--- config.mk ---
export PLATFORM = ihp-sg13g2
export DESIGN_NAME = vga_sync_gen
export DESIGN_NICKNAME = d
export VERILOG_FILES = /design/src/rtl/vga_sync_gen.sv
export SDC_FILE = /design/constraint.sdc
export NUM_CORES = 1
export LEC_CHECK = 0
export BUFFER_PORTS_ARGS = -buffer_cell sg13g2_buf_2
export CORE_MARGIN = 20
export CORE_UTILIZATION = 55
export DETAILED_ROUTE_END_ITERATION = 10
export PLACE_DENSITY = 0.8
export SLEW_MARGIN = 20
export SYNTH_ARGS = -nofsm -noshare
export SYNTH_HDL_FRONTEND = slang
export SYNTH_SLANG_ARGS = --single-unit
--- constraint.sdc ---
create_clock -name clk -period 1.9 [get_ports clk]
set_input_delay 0.38 -clock clk [delete_from_list [all_inputs] [get_ports clk]]
set_output_delay 0.38 -clock clk [all_outputs]
set_load 0.005 [all_outputs]
--- src/rtl/vga_sync_gen.sv ---
// -----------------------------------------------------------------------------
// vga_sync_gen
//
// VGA raster timing generator for the pong display (640x480@60 by default).
// Divides the system clock into a one-clk pixel tick, then steps the
// horizontal and vertical position counters on each tick. The sync and blank
// outputs are decoded from the *next* counter values and registered, so they
// change on the same edge as pos_x/pos_y.
//
// Optional build macro:
//   VGA_SYNC_PIPE_EN - adds one pixel-tick-enabled register stage on hsync,
//                      vsync and video_on. They then lag pos_x/pos_y by one
//                      pixel, which lines them up with a registered colour
//                      stage downstream.
//
// Ports:
//   clk         in   system clock
//   rst_n       in   asynchronous active-low reset
//   en          in   run enable; low freezes the divider and the counters
//   pixel_tick  out  one-clk pulse per pixel advance
//   pos_x       out  horizontal count, 0..H_TOTAL-1
//   pos_y       out  vertical count, 0..V_TOTAL-1
//   video_on    out  high inside the active H_ACTIVE x V_ACTIVE area
//   hsync       out  horizontal sync, active low
//   vsync       out  vertical sync, active low
//   frame_start out  one-clk pulse on the tick that loads position (0,0)
// -----------------------------------------------------------------------------
module vga_sync_gen #(
    parameter int CLK_DIV  = 4,
    parameter int H_ACTIVE = 640,
    parameter int H_FP     = 16,
    parameter int H_SYNC   = 96,
    parameter int H_BP     = 48,
    parameter int V_ACTIVE = 480,
    parameter int V_FP     = 10,
    parameter int V_SYNC   = 2,
    parameter int V_BP     = 33
) (
    input  logic       clk,
    input  logic       rst_n,
    input  logic       en,
    output logic       pixel_tick,
    output logic [9:0] pos_x,
    output logic [9:0] pos_y,
    output logic       video_on,
    output logic       hsync,
    output logic       vsync,
    output logic       frame_start
);

    localparam int H_TOTAL = H_ACTIVE + H_FP + H_SYNC + H_BP;
    localparam int V_TOTAL = V_ACTIVE + V_FP + V_SYNC + V_BP;
    localparam int DIV_W   = (CLK_DIV > 1) ? $clog2(CLK_DIV) : 1;

    localparam logic [DIV_W-1:0] DIV_LAST = DIV_W'(CLK_DIV - 1);

    localparam logic [9:0] H_LAST   = 10'(H_TOTAL - 1);
    localparam logic [9:0] V_LAST   = 10'(V_TOTAL - 1);
    localparam logic [9:0] H_VIS    = 10'(H_ACTIVE);
    localparam logic [9:0] V_VIS    = 10'(V_ACTIVE);
    localparam logic [9:0] HS_START = 10'(H_ACTIVE + H_FP);
    localparam logic [9:0] HS_END   = 10'(H_ACTIVE + H_FP + H_SYNC);
    localparam logic [9:0] VS_START = 10'(V_ACTIVE + V_FP);
    localparam logic [9:0] VS_END   = 10'(V_ACTIVE + V_FP + V_SYNC);

    logic [DIV_W-1:0] div_cnt;
    logic             div_wrap;
    logic             advance;
    logic [9:0]       x_nxt;
    logic [9:0]       y_nxt;
    logic             hs_nxt;
    logic             vs_nxt;
    logic             von_nxt;

    // First-stage registered decode, aligned with pos_x/pos_y.
    logic             hs_r;
    logic             vs_r;
    logic             von_r;

    assign div_wrap = (div_cnt == DIV_LAST);
    assign advance  = en && div_wrap;

    // Next position and the decode of that position.
    always_comb begin
        x_nxt   = pos_x;
        y_nxt   = pos_y;
        if (pos_x == H_LAST) begin
            x_nxt = 10'd0;
            y_nxt = (pos_y == V_LAST) ? 10'd0 : pos_y + 10'd1;
        end else begin
            x_nxt = pos_x + 10'd1;
        end
        hs_nxt  = !((x_nxt >= HS_START) && (x_nxt < HS_END));
        vs_nxt  = !((y_nxt >= VS_START) && (y_nxt < VS_END));
        von_nxt = (x_nxt < H_VIS) && (y_nxt < V_VIS);
    end

    always_ff @(posedge clk or negedge rst_n) begin
        if (!rst_n) begin
            div_cnt     <= '0;
            pixel_tick  <= 1'b0;
            frame_start <= 1'b0;
            pos_x       <= H_LAST;
            pos_y       <= V_LAST;
            hs_r        <= 1'b1;
            vs_r        <= 1'b1;
            von_r       <= 1'b0;
        end else begin
            pixel_tick  <= 1'b0;
            frame_start <= 1'b0;
            if (en) begin
                if (div_wrap) begin
                    div_cnt     <= '0;
                    pixel_tick  <= 1'b1;
                    pos_x       <= x_nxt;
                    pos_y       <= y_nxt;
                    hs_r        <= hs_nxt;
                    vs_r        <= vs_nxt;
                    von_r       <= von_nxt;
                    frame_start <= (x_nxt == 10'd0) && (y_nxt == 10'd0);
                end else begin
                    div_cnt <= div_cnt + DIV_W'(1);
                end
            end
        end
    end

`ifdef VGA_SYNC_PIPE_EN
    // Second stage loads on the same tick edge, so it captures the decode of
    // the pixel that is just being left: a one-pixel lag behind position.
    logic hs_p;
    logic vs_p;
    logic von_p;

    always_ff @(posedge clk or negedge rst_n) begin
        if (!rst_n) begin
            hs_p  <= 1'b1;
            vs_p  <= 1'b1;
            von_p <= 1'b0;
        end else if (advance) begin
            hs_p  <= hs_r;
            vs_p  <= vs_r;
            von_p <= von_r;
        end
    end

    assign hsync    = hs_p;
    assign vsync    = vs_p;
    assign video_on = von_p;
`else
    assign hsync    = hs_r;
    assign vsync    = vs_r;
    assign video_on = von_r;
`endif

endmodule

# After elaboration in Yosys (flattened, before gate mapping)
# Cells that the tools add are included.
[word_totals]
register_bits = 27
input_bits = 3
output_inout_bits = 25
wordCells = 37
[op_classes]
n_addsub = 3
magnitude_cmp = 6
eq_ne = 3
mux = 8
n_reduce_logical = 9
[ops]
columns = ["cell", "count"]
rows = [
  ["2-to-1 mux 10 bit", 3],
  ["adder 10 x 1 -> 10 bit, second input constant", 2],
  ["== test 10 bit, second input constant", 2],
  ["zero test 10 bit", 2],
  ["less-than comparator 10 bit, second input constant", 2],
  ["less-than comparator 10 x 9 -> 1 bit, second input constant", 2],
  [">= comparator 10 bit, second input constant", 1],
  [">= comparator 10 x 9 -> 1 bit, second input constant", 1],
  ["logical AND 1 bit", 4],
  ["2-to-1 mux 1 bit", 4],
  ["adder 2 x 1 -> 2 bit, second input constant", 1],
  ["== test 2 bit, second input constant", 1],
  ["zero test 1 bit", 2],
  ["2-to-1 mux 2 bit", 1],
  ["AND reduction 2 bit", 1],
]

# Logic depth before layout (Yosys ltp)
# Gate-level depths: netlist of run 1.
[logic_depth]
depth_word = 7
depth_mapped = 8
ltp_nobuf = 6

# Worst setup path before layout of run 1
# Ideal clock, no wire load.
[synth_path]
path_kind = "register to register"
from = "reg pos_x[7]"
to = "reg frame_start"
setup_ps = 136
t_arrival_ps = 1214
required_time_ps = 1764
path_slack_ps = 550
path_stages_with_launch = 9
path_buffers = 2
period_less_slack_ps = 1350
path_cell_list = "dfrbpq_1 buf_8 or4_2 or4_1 buf_4 or3_1 nand3_1 nand3_1 nor4_2"
[synth_via]
elab_chain_len = 6
elab_cells_between_ends = 9
cone_classes = "add/sub (1); eq/ne (1); mux (4); reduce/logical (3)"
[synth_rtl]
columns = ["item", "line_no", "rtl"]
rows = [
  ["start: declaration", "43", "output logic [9:0] pos_x,"],
  ["start signal: assignment", "115", "pos_x <= x_nxt;"],
  ["adder 10 x 1 -> 10 bit / == test 10 bit (equally long branches)", "91, 87", ""],
  ["2-to-1 mux 10 bit", "87", "if (pos_x == H_LAST) begin"],
  ["zero test 10 bit", "120", "frame_start <= (x_nxt == 10'd0) && (y_nxt == 10'd0);"],
  ["logical AND 1 bit (*)", "120", ""],
  ["2-to-1 mux 1 bit (*)", "112", "if (div_wrap) begin"],
  ["2-to-1 mux 1 bit (*)", "111", "if (en) begin"],
  ["end signal: assignment", "120", ""],
  ["end: declaration", "48", "output logic frame_start"],
]
# Every way passes the cells marked *; elsewhere a longest branch is shown, timed or not.
# A chain may end at the register's enable or synchronous reset.

# Worst setup path after layout of run 1
[layout_path]
from = "reg pos_x[5]"
to = "reg vs_r (netlist: vsync)"
[layout_via]
elab_chain_len = 5
elab_cells_between_ends = 6
cone_classes = "order compare (2); eq/ne (1); mux (1); reduce/logical (2)"
[layout_rtl]
columns = ["item", "line_no", "rtl"]
rows = [
  ["== test 10 bit (*)", "87", ""],
  ["2-to-1 mux 10 bit (*)", "87", ""],
  [">= comparator 10 x 9 -> 1 bit / less-than comparator 10 x 9 -> 1 bit (equally long branches)", "94", "vs_nxt = !((y_nxt >= VS_START) && (y_nxt < VS_END));"],
  ["logical AND 1 bit (*)", "94", ""],
  ["zero test 1 bit (*)", "94", ""],
  ["end signal: assignment", "118", "vs_r <= vs_nxt;"],
  ["end: declaration", "77", "logic vs_r;"],
]
# Marks and branches as above.

==> metrics.md, run 1 <==
| Metric | Value |
|---|---|
| Status | finished, final reports clean |
| Area post-placement | 2950 um2 |
| Final setup fails | 0 |
| Achievable Freq | 0.669 GHz |
| Synth Instances | 171 |
| Syn avg cell area | 15.9 um2 |
| Largest net degree at the start of global routing | 9 |
| Post-CTS setup buffers | 0 |
| Gr usage total | 0.0588 |
| Initial antenna violation count | 0 |
| Final slew viol count | 0 |
| Startpoint Class | register |
| Max Cap Viol | 0 |
| Post-cts hold buffer count | 0 |
| Mapped Nets | 174 |
| Clk_skew | 0.00313 ns |
| CTS tree | built |
| Remaining DRCs | 0 |
| Synth Register Bits | 27 |
| First-pass GRT wire length | 8010 um |
| P_leak | 103 nW |
| Total grt overflow | 0 |
| Die W | 110 um |
| DR pass1 iterations | 4 |
| Final Cell Area | 3030 um2 |
| GP Congestion | 0.493 |
| Full die area | 12200 um2 |
| Slowest cell on the critical path | or4_2 |
| PwrDens | 507 nW/um2 |
| Tap cells | 0 |
| WHS | 0.289 ns |
| Count of cells resized by post-cts repair | 0 |
| Min-delay worst type | register to register |
| Antenna viol nets, final | 0 |
| RSZ-0062 raised after global routing | no |
| WP buf/inv | 0 |
| NumNets Final | 209 |
| Max-fanout violation count | 0 |
| Crit path largest cell delay | 0.30 ns |
| CTS Sinks | 27 |
| Yosys warns | 1 |
| Die Ht | 110 um |
| Worst Path Max Fanout | 8 |
| Synthesized cell area | 2720 um2 |
| Clock latency on the worst-skew pair | 0.20 ns |
| CORE AREA | 4500 um2 |
| WL/cell | 23.8 um |
| I/O pin cnt | 28 |
| Routed WL | 4880 um |
| Via count | 1311 |
| Final hold vios | 0 |
| Share of layout cells above drive strength 1 | 0.195 |
| Critical path endpoint category | register |
| WP data arrival | 1.57 ns |
| DRT iter0 DRCs | 66 |
| Min Tclk post-route | 1.49 ns |
| Worst-path clk slew | 0.05 ns |
| CTS Buf Count | 5 |
| Fin crit share | 0.787 |
| Top Family by Delay on Critical Path | simple AND/OR/NAND/NOR gates |
| Clock root cell | buf_4 |
| Initial Util | 0.605 |
| Slew Limit Headroom | 0.845 |
| Worst-margin pin slew | 0.389 ns |
| DP Wirelength | 3810 um |
| Vias in the first global route | 1314 |
| Setup Crit Path Kind | register to register |
| Layout area overhead | 11.2% |
| Number of diodes | 0 |
| Critical path data required time | 1.98 ns |
| Cell variety after synth | 32 |
| Port-buffer cells | 27 |
| Seq/Total Area, Yosys | 0.486 |
| Number of vias per cell | 6.40 |
| CTS H-tree depth | 2 |
| Cell chain of the critical path | or4_2 > or4_1 > or3_2 > a21oi_1 > nand4_1 > o21ai_1 |
| Worst-case clock buffer depth | 2 |
| Max IR drop VDD | 9.06 mV |
| Top FF cell, synth | dfrbpq_1 |
| Cell row count | 17 |
| Setup_tns | 0 ns |
cell usage after synthesis, types with 2 or more instances:
cell,n,area (um2)
and2_1,4,36.3
or3_2,2,29.0
nor3_1,6,54.4
nand2b_1,6,54.4
nor2_1,9,65.3
xor2_1,4,58.1
nand4_1,7,76.2
buf_1,2,14.5
dfrbpq_1,27,1320
nand2_1,21,152
o21ai_1,20,181
or3_1,2,25.4
or4_1,2,29.0
inv_1,13,70.8
nand3_1,10,90.7
buf_2,2,18.1
a22oi_1,2,21.7
xnor2_1,11,160
a21oi_1,7,63.5
nor4_2,2,43.5
tightest hold or removal path: stages, from the launching register on:
cell and delay, ns:
dfrbpq_1 0.18, nand2_1 0.04, o21ai_1 0.04
final cells by class:
| cell class | instances | area [um2] |
|---|---|---|
| fill | 248 | 1480 |
| sequential | 27 | 1320 |
| multi-input combinational | 124 | 1250 |
| timing repair buffer | 34 | 298 |
| inverter | 14 | 78.0 |
| clock buffer | 5 | 72.6 |
| clock inverter | 1 | 5.44 |
sequential cells by signal, summed over array words and instances, names as in the netlist:
name,count
video_on,1
vsync,1
hsync,1
pos_x,10
pos_y,10
div_cnt,2
pixel_tick,1
frame_start,1
power breakdown:
part           internal, mW  switching (mW)
logic                 0.145           0.180
registers             0.920          0.0744
clock network        0.0989           0.119
total                  1.16           0.373
through the flow:
| step | setup WS (ns) | std cells | util | power (mW) |
|---|---|---|---|---|
| global route | 0.268 | 205 | 0.672 | 1.61 |
| detailed placement | 0.396 | 199 | 0.655 | 1.33 |
| CTS | 0.419 | 205 | 0.672 | 1.54 |
| finish | 0.405 | 205 | 0.672 | 1.54 |
| global placement | 0.434 | 199 | 0.655 | 1.31 |
| floorplan | 0.550 | 171 | - | 1.20 |
cells in the final DEF, fill, tap and decap left out, drive strengths merged:
cell type,n
or2,1
a21oi,7
nor2b,1
or3,4
nand2b,6
dfrbpq,27
nor2,9
xor2,4
nand4,7
and2,4
buf,39
or4,3
nand2,22
nand3b,1
a22oi,2
nor3,6
and4,1
o21ai,20
nand3,10
nor4,3
xnor2,11
a221oi,1
inv,15
a21o,1
per-layer routing:
metal / GRT usage / share of wire / vias to the layer above / wire length, um
Metal1: - / - / 677 / -
Metal2: 0.156 / 0.55 / 600 / 2700
Metal3: 0.0880 / 0.42 / 32 / 2030
Metal4: 0.000393 / 0.027 / 2 / 130
Metal5: 0 / 0.0037 / - / 18
cell families (layout without fill, tap and decap cells):
logic type,after synthesis,in the layout,synth area share
XOR/XNOR,15,15,0.0799
flip-flops,27,27,0.486
AND/OR/NAND/NOR,78,78,0.272
AO/OA/AOI/OAI,31,31,0.108
buffers and inverters,20,54,0.0546
final timing paths:
kind | endpoint | slack [ns] | depth (start not counted) | from
max in group asynchronous | pos_y[1]$_DFFE_PN0P_ | 1.03 | 3 | rst_n
min | vsync$_DFFE_PN1P_ | 0.29 | 2 | vsync$_DFFE_PN1P_
min reg2reg | vsync$_DFFE_PN1P_ | 0.29 | 2 | vsync$_DFFE_PN1P_
max reg2reg | vsync$_DFFE_PN1P_ | 0.41 | 6 | pos_x[5]$_DFFE_PN0P_
max | vsync$_DFFE_PN1P_ | 0.41 | 6 | pos_x[5]$_DFFE_PN0P_
min in group asynchronous | pos_x[4]$_DFFE_PN1P_ | 0.42 | 1 | rst_n
Note: power is estimated with default switching activity, not from simulation.
==> run 2, diff against run 1 <==
--- a/config.mk
+++ b/config.mk
@@ -5,11 +5,12 @@
 export SDC_FILE = /design/constraint.sdc
 export NUM_CORES = 1
 export LEC_CHECK = 0
+export ABC_AREA = 1
 export BUFFER_PORTS_ARGS = -buffer_cell sg13g2_buf_2
 export CORE_MARGIN = 20
 export CORE_UTILIZATION = 55
 export DETAILED_ROUTE_END_ITERATION = 10
-export PLACE_DENSITY = 0.8
+export PLACE_DENSITY = 0.79
 export SLEW_MARGIN = 20
 export SYNTH_ARGS = -nofsm -noshare
 export SYNTH_HDL_FRONTEND = slang
==> constraint.sdc (replaced) <==
create_clock -name clk -period 1.55 [get_ports clk]
set_input_delay 0.31 -clock clk [delete_from_list [all_inputs] [get_ports clk]]
set_output_delay 0.31 -clock clk [all_outputs]
set_load 0.005 [all_outputs]
==> run 2 against run 1 <==
Against the previous run: critical path depth is 5 higher; sequential share of layout area is 2.7 points lower; synthesized cell count is 22% higher; final cell count is 23% higher; critical endpoint is now frame_start$_DFF_PN0_.
==> metrics.md, run 2 <==
| Metric | Value |
|---|---|
| Status | finished, final reports clean |
| Crit path depth | 11 |
| Register area | 1320 um2 |
| Multi-input logic area | 1320 um2 |
| Compound-cell area share of the yosys netlist | 0.0682 |
| Min Tclk post-route | 1.41 ns |
| Post-cts hold buffer count | 0 |
| Worst-margin pin slew | 0.243 ns |
| Mapped Nets | 212 |
| Remaining DRCs | 0 |
| Finished Core Util | 0.668 |
| Synth area leader | dfrbpq_1 |
| First-pass GRT wire length | 8480 um |
| PwrDens | 761 nW/um2 |
| Most frequent cell after synthesis | nand2_1 |
| Mux cell area share after synthesis | 0 |
| Initial Util | 0.583 |
| Area post-placement | 3130 um2 |
| WP data arrival | 1.49 ns |
| Synth area leaders | dfrbpq_1 47%, nand2_1 15%, nor2_1 5.7%, nand3_1 5.5%, inv_1 5.0% |
| Simple-gate area share of the yosys netlist | 0.363 |
| Total power | 2.46 mW |
| WL/cell | 20.3 um |
| P_leak | 112 nW |
| Yosys warns | 1 |
| Seq/Total Area, Yosys | 0.469 |
| Full die area | 12500 um2 |
| Synthesized cell area | 2820 um2 |
| DR pass1 iterations | 4 |
| Max Cap Viol | 0 |
| Most frequent cells in the layout | 57 x nand2_1, 27 x inv_1, 27 x dfrbpq_1, 27 x buf_2, 22 x nor2_1 |
| Routed WL | 5140 um |
| Synth Register Bits | 27 |
| CORE AREA | 4830 um2 |
| Min-delay worst type | primary input to register |
| Placed insts | 245 |
| WP buf/inv | 0 |
| Gr usage total | 0.0600 |
| Crit path largest cell delay | 0.22 ns |
| NumNets Final | 257 |
| CTS Buf Count | 5 |
| Clk_skew | 0.00499 ns |
| Critical path endpoint category | register |
| Synth Instances | 209 |
| Setup_tns | 0 ns |
| Die Ht | 112 um |
| Max-fanout violation count | 0 |
| Worst-path clk slew | 0.05 ns |
| Non-Filler Instances | 253 |
| Cell variety after synth | 21 |
| WHS | 0.271 ns |
| Initial antenna violation count | 0 |
| Syn avg cell area | 13.5 um2 |
| Top Family by Delay on Critical Path | simple AND/OR/NAND/NOR gates |
| Share of layout cells above drive strength 1 | 0.190 |
| Final Cell Area | 3230 um2 |
| Top FF cell, synth | dfrbpq_1 |
| Worst setup margin | 0.138 ns |
| Main combinational cell family by area after synthesis | simple AND/OR/NAND/NOR gates |
| Worst-case clock buffer depth | 2 |
| DRT iter0 DRCs | 54 |
| Reg2Reg Depth | 11 |
| Largest regs | pos_x: 10 flops, pos_y: 10 flops, div_cnt: 2 flops |
| Achievable Freq | 0.708 GHz |
| Number of fill cells in the layout | 263 |
| Setup Crit Path Kind | register to register |
| Hold depth | 2 |
| Largest net degree at the start of global routing | 9 |
| GP Congestion | 0.473 |
| Clock root cell | buf_4 |
| Antenna viol nets, final | 0 |
| Layout area overhead | 14.5% |
| Via count | 1430 |
| Final setup fails | 0 |
| Area share of the largest cell type after synthesis | 0.469 |
| Cell row count | 18 |
| Worst Path Max Fanout | 6 |
| Max IR drop VDD | 5.58 mV |
| Tap cells | 0 |
| I/O pin cnt | 28 |
| Xor/xnor share of the synthesized area | 0.0360 |
| Most common cell after layout, fill and taps aside | nand2_1 |
| Final hold vios | 0 |
| Port-buffer cells | 27 |
| Commonest cells in the netlist | 57 x nand2_1, 27 x dfrbpq_1, 26 x inv_1 |
| DP Wirelength | 4130 um |
| Count of cells resized by post-cts repair | 0 |
| Number of vias per cell | 5.65 |
| Slew Limit Headroom | 0.903 |
| Fin crit share | 0.911 |
| Post-CTS setup buffers | 0 |
| Vias in the first global route | 1442 |
| Cell chain of the critical path | nor2_1 > nand2_1 > nor2b_1 > nand3_1 > nor3_2 > nand2_2 > nor2_2 > xnor2_1 > nor2_1 > nand2_1 > nor2_2 |
| CTS H-tree depth | 2 |
| Final slew viol count | 0 |
| Slowest cell on the critical path | dfrbpq_1 |
| Critical path data required time | 1.63 ns |
| Clock latency on the worst-skew pair | 0.19 ns |
| Total grt overflow | 0 |
| Die W | 112 um |
| CTS tree | built |
| Startpoint Class | register |
| Pre-CTS setup slack | 0.148 ns |
| Number of diodes | 0 |
| CTS Sinks | 27 |
[run 2: cell count changes after synthesis, moves of 5 or more]
cell,delta
a21oi_1,+5
nand3_1,+7
o21ai_1,-12
nand2_1,+36
nor2_1,+13
inv_1,+13
xnor2_1,-5
nor2_2,+8
[run 2: worst paths after layout]
| check | start | end | slack, ns |
|---|---|---|---|
| hold reg to reg | div_cnt[0]$_DFFE_PN0P_ | div_cnt[0]$_DFFE_PN0P_ | 0.29 |
| min in group asynchronous | rst_n | pos_y[9]$_DFFE_PN1P_ | 0.35 |
| setup / recovery | pos_x[5]$_DFFE_PN0P_ | frame_start$_DFF_PN0_ | 0.14 |
| setup reg to reg | pos_x[5]$_DFFE_PN0P_ | frame_start$_DFF_PN0_ | 0.14 |
| max in group asynchronous | rst_n | pos_x[0]$_DFFE_PN1P_ | 0.85 |
| hold / removal | en | div_cnt[0]$_DFFE_PN0P_ | 0.27 |
[run 2: per-layer routing]
metal / vias up / GRT usage / wire [um]
Metal3: 32 / 0.0905 / 2170
Metal4: 0 / 0 / 104
Metal2: 621 / 0.159 / 2870
Metal5: - / 0 / 0
Metal1: 777 / - / -
[run 2: worst reg2reg max path: cells and delay by family, from the launching register on]
family	cells	stage delay, ns
XOR/XNOR	1	0.09
AND/OR/NAND/NOR	10	1.00
flip-flops	1	0.22
[run 2: cell type report]
type                    count  area share
clock buffers               5      0.0225
clock inverters             1     0.00169
inverters                  27      0.0461
multi-input cells         151       0.408
flip-flops and latches     27       0.410
repair buffers             42       0.112
[run 2: power by group]
part / internal, mW / total [mW] / switching (mW)
Combinational: 0.336 / 0.792 / 0.456
Sequential: 1.27 / 1.40 / 0.132
Clock: 0.121 / 0.263 / 0.142
Total: 1.73 / 2.46 / 0.730
[run 2: cells by family (layout without fill, tap and decap cells)]
kind of cell / after synthesis / after routing
xor gates and xnor gates: 7 / 7
and+or+nand+nor: 123 / 123
DFF: 27 / 27
AOI/OAI and AO/OA: 21 / 21
buffers and inverters: 31 / 75
==> run 3, diff against run 2 <==
--- a/config.mk
+++ b/config.mk
@@ -7,10 +7,11 @@
 export LEC_CHECK = 0
 export ABC_AREA = 1
 export BUFFER_PORTS_ARGS = -buffer_cell sg13g2_buf_2
+export CAP_MARGIN = 20
 export CORE_MARGIN = 20
-export CORE_UTILIZATION = 55
+export CORE_UTILIZATION = 30
 export DETAILED_ROUTE_END_ITERATION = 10
-export PLACE_DENSITY = 0.79
+export PLACE_DENSITY = 0.48
 export SLEW_MARGIN = 20
 export SYNTH_ARGS = -nofsm -noshare
 export SYNTH_HDL_FRONTEND = slang
==> run 3 against run 2 <==
Against the previous run: non-clock buffer count up 3; clock power up 3%; clock-buffer cell count unchanged; global-route usage down 1.7 points; worst hold slack worse by 0.0053 ns; via count down 1.7%; clock skew up 0.0019 ns; register-to-register slack better by 0.03 ns; combinational power up 2%.
==> metrics.md, run 3 (synthesized netlist as in run 2, its figures left out) <==
| Metric | Value |
|---|---|
| Status | finished, final reports clean |
| Pre-CTS setup slack | 0.115 ns |
| Via count | 1406 |
| DR pass1 iterations | 4 |
| Clock root cell | buf_4 |
| Setup_tns | 0 ns |
| Finished Core Util | 0.371 |
| Crit path from | pos_x[2]$_DFFE_PN1P_ |
| Cell row count | 24 |
| Startpoint Class | register |
| Worst Path Max Fanout | 6 |
| Critical path data required time | 1.63 ns |
| Area post-placement | 3140 um2 |
| WP data arrival | 1.46 ns |
| CTS H-tree depth | 2 |
| Total power | 2.47 mW |
| Worst-case clock buffer depth | 2 |
| NumNets Final | 260 |
| WHS | 0.265 ns |
| Most frequent cells in the layout | 57 x nand2_1, 27 x inv_1, 27 x dfrbpq_1, 27 x buf_2, 22 x nor2_1 |
| Number of vias per cell | 5.49 |
| Die Ht | 137 um |
| Slowest cell on the critical path | dfrbpq_1 |
| Number of fill cells in the layout | 610 |
| RR Startpoint | pos_x[2]$_DFFE_PN1P_ |
| CORE AREA | 8750 um2 |
| Final hold vios | 0 |
| GP Congestion | 0.495 |
| Worst-margin pin slew | 0.241 ns |
| Setup Crit Path Kind | register to register |
| Remaining DRCs | 0 |
| Vias in the first global route | 1486 |
| I/O pin cnt | 28 |
| Placed insts | 247 |
| Clk_skew | 0.00690 ns |
| Max-fanout violation count | 0 |
| Routed WL | 5620 um |
| WL/cell | 22.0 um |
| PwrDens | 759 nW/um2 |
| Most common cell after layout, fill and taps aside | nand2_1 |
| CTS Sinks | 27 |
| Clock latency on the worst-skew pair | 0.20 ns |
| Worst Hold Launch | en |
| DP Wirelength | 4570 um |
| Final slew viol count | 0 |
| Share of layout cells above drive strength 1 | 0.188 |
| DRT iter0 DRCs | 60 |
| Number of diodes | 0 |
| Antenna viol nets, final | 0 |
| Fin crit share | 0.894 |
| Total grt overflow | 0 |
| Port-buffer cells | 27 |
| Slew Limit Headroom | 0.904 |
| Top Family by Delay on Critical Path | simple AND/OR/NAND/NOR gates |
| Final setup fails | 0 |
| CTS Buf Count | 5 |
| Tap cells | 0 |
| Cell chain of the critical path | nor2_2 > nand3_1 > buf_4 > nor2_2 > nand3_1 > buf_1 > a21oi_1 > nand3_1 > nor2_1 > nand3_1 > nand2_1 |
| Initial antenna violation count | 0 |
| Crit path largest cell delay | 0.22 ns |
| Achievable Freq | 0.722 GHz |
| Worst-path clk slew | 0.05 ns |
| Non-Filler Instances | 256 |
| Largest net degree at the start of global routing | 9 |
| Initial Util | 0.322 |
| Max IR drop VDD | 5.63 mV |
| Critical path endpoint category | register |
| Layout area overhead | 15.3% |
| First-pass GRT wire length | 9040 um |
| Worst setup margin | 0.164 ns |
| Max Cap Viol | 0 |
| RSZ-0062 raised after global routing | no |
| P_leak | 348 nW |
| Min Tclk post-route | 1.39 ns |
| Largest regs | pos_x: 10 flops, pos_y: 10 flops, div_cnt: 2 flops |
| Full die area | 18800 um2 |
| CTS tree | built |
| Final Cell Area | 3250 um2 |
| Min-delay worst type | primary input to register |
| Die W | 137 um |
| Worst path most repeated cell | nand3_1 |
| Count of cells resized by post-cts repair | 0 |
| Gr usage total | 0.0425 |
| WP buf/inv | 2 |
-- run 3: metal layers --
metal / part of all wire / vias to the layer above / GRT usage / routed length [um]
Metal4: 0.0037 / 0 / 0 / 21
Metal1: - / 780 / - / -
Metal3: 0.49 / 6 / 0.0760 / 2750
Metal5: 0 / - / 0 / 0
Metal2: 0.51 / 620 / 0.0962 / 2850
-- run 3: power breakdown --
group	internal, mW	switching (mW)	total (mW)
combinational	0.342	0.467	0.809
clock	0.122	0.150	0.272
sequential	1.27	0.119	1.39
-- run 3: layout make-up --
type                    instances  area [um2]  area share
clock buffers                   5        72.6      0.0223
clock inverters                 1        5.44     0.00168
inverters                      27         149      0.0458
multi-input cells             151        1320       0.405
flip-flops and latches         27        1320       0.407
repair buffers                 45         383       0.118
-- run 3: final timing paths --
check | depth (start not counted) | slack [ns] | endpoint
min reg2reg | 1 | 0.28 | div_cnt[0]$_DFFE_PN0P_
max reg2reg | 11 | 0.16 | vsync$_DFFE_PN1P_
max | 11 | 0.16 | vsync$_DFFE_PN1P_
min | 2 | 0.27 | div_cnt[0]$_DFFE_PN0P_
max in group asynchronous | 2 | 0.89 | pos_y[0]$_DFFE_PN0P_
min in group asynchronous | 1 | 0.36 | pixel_tick$_DFF_PN0_
-- run 3: timing repair --
action,4_1_cts,5_1_grt
hold buffers,0,0
setup buffers,0,3
endpoints found under the setup margin,0,4
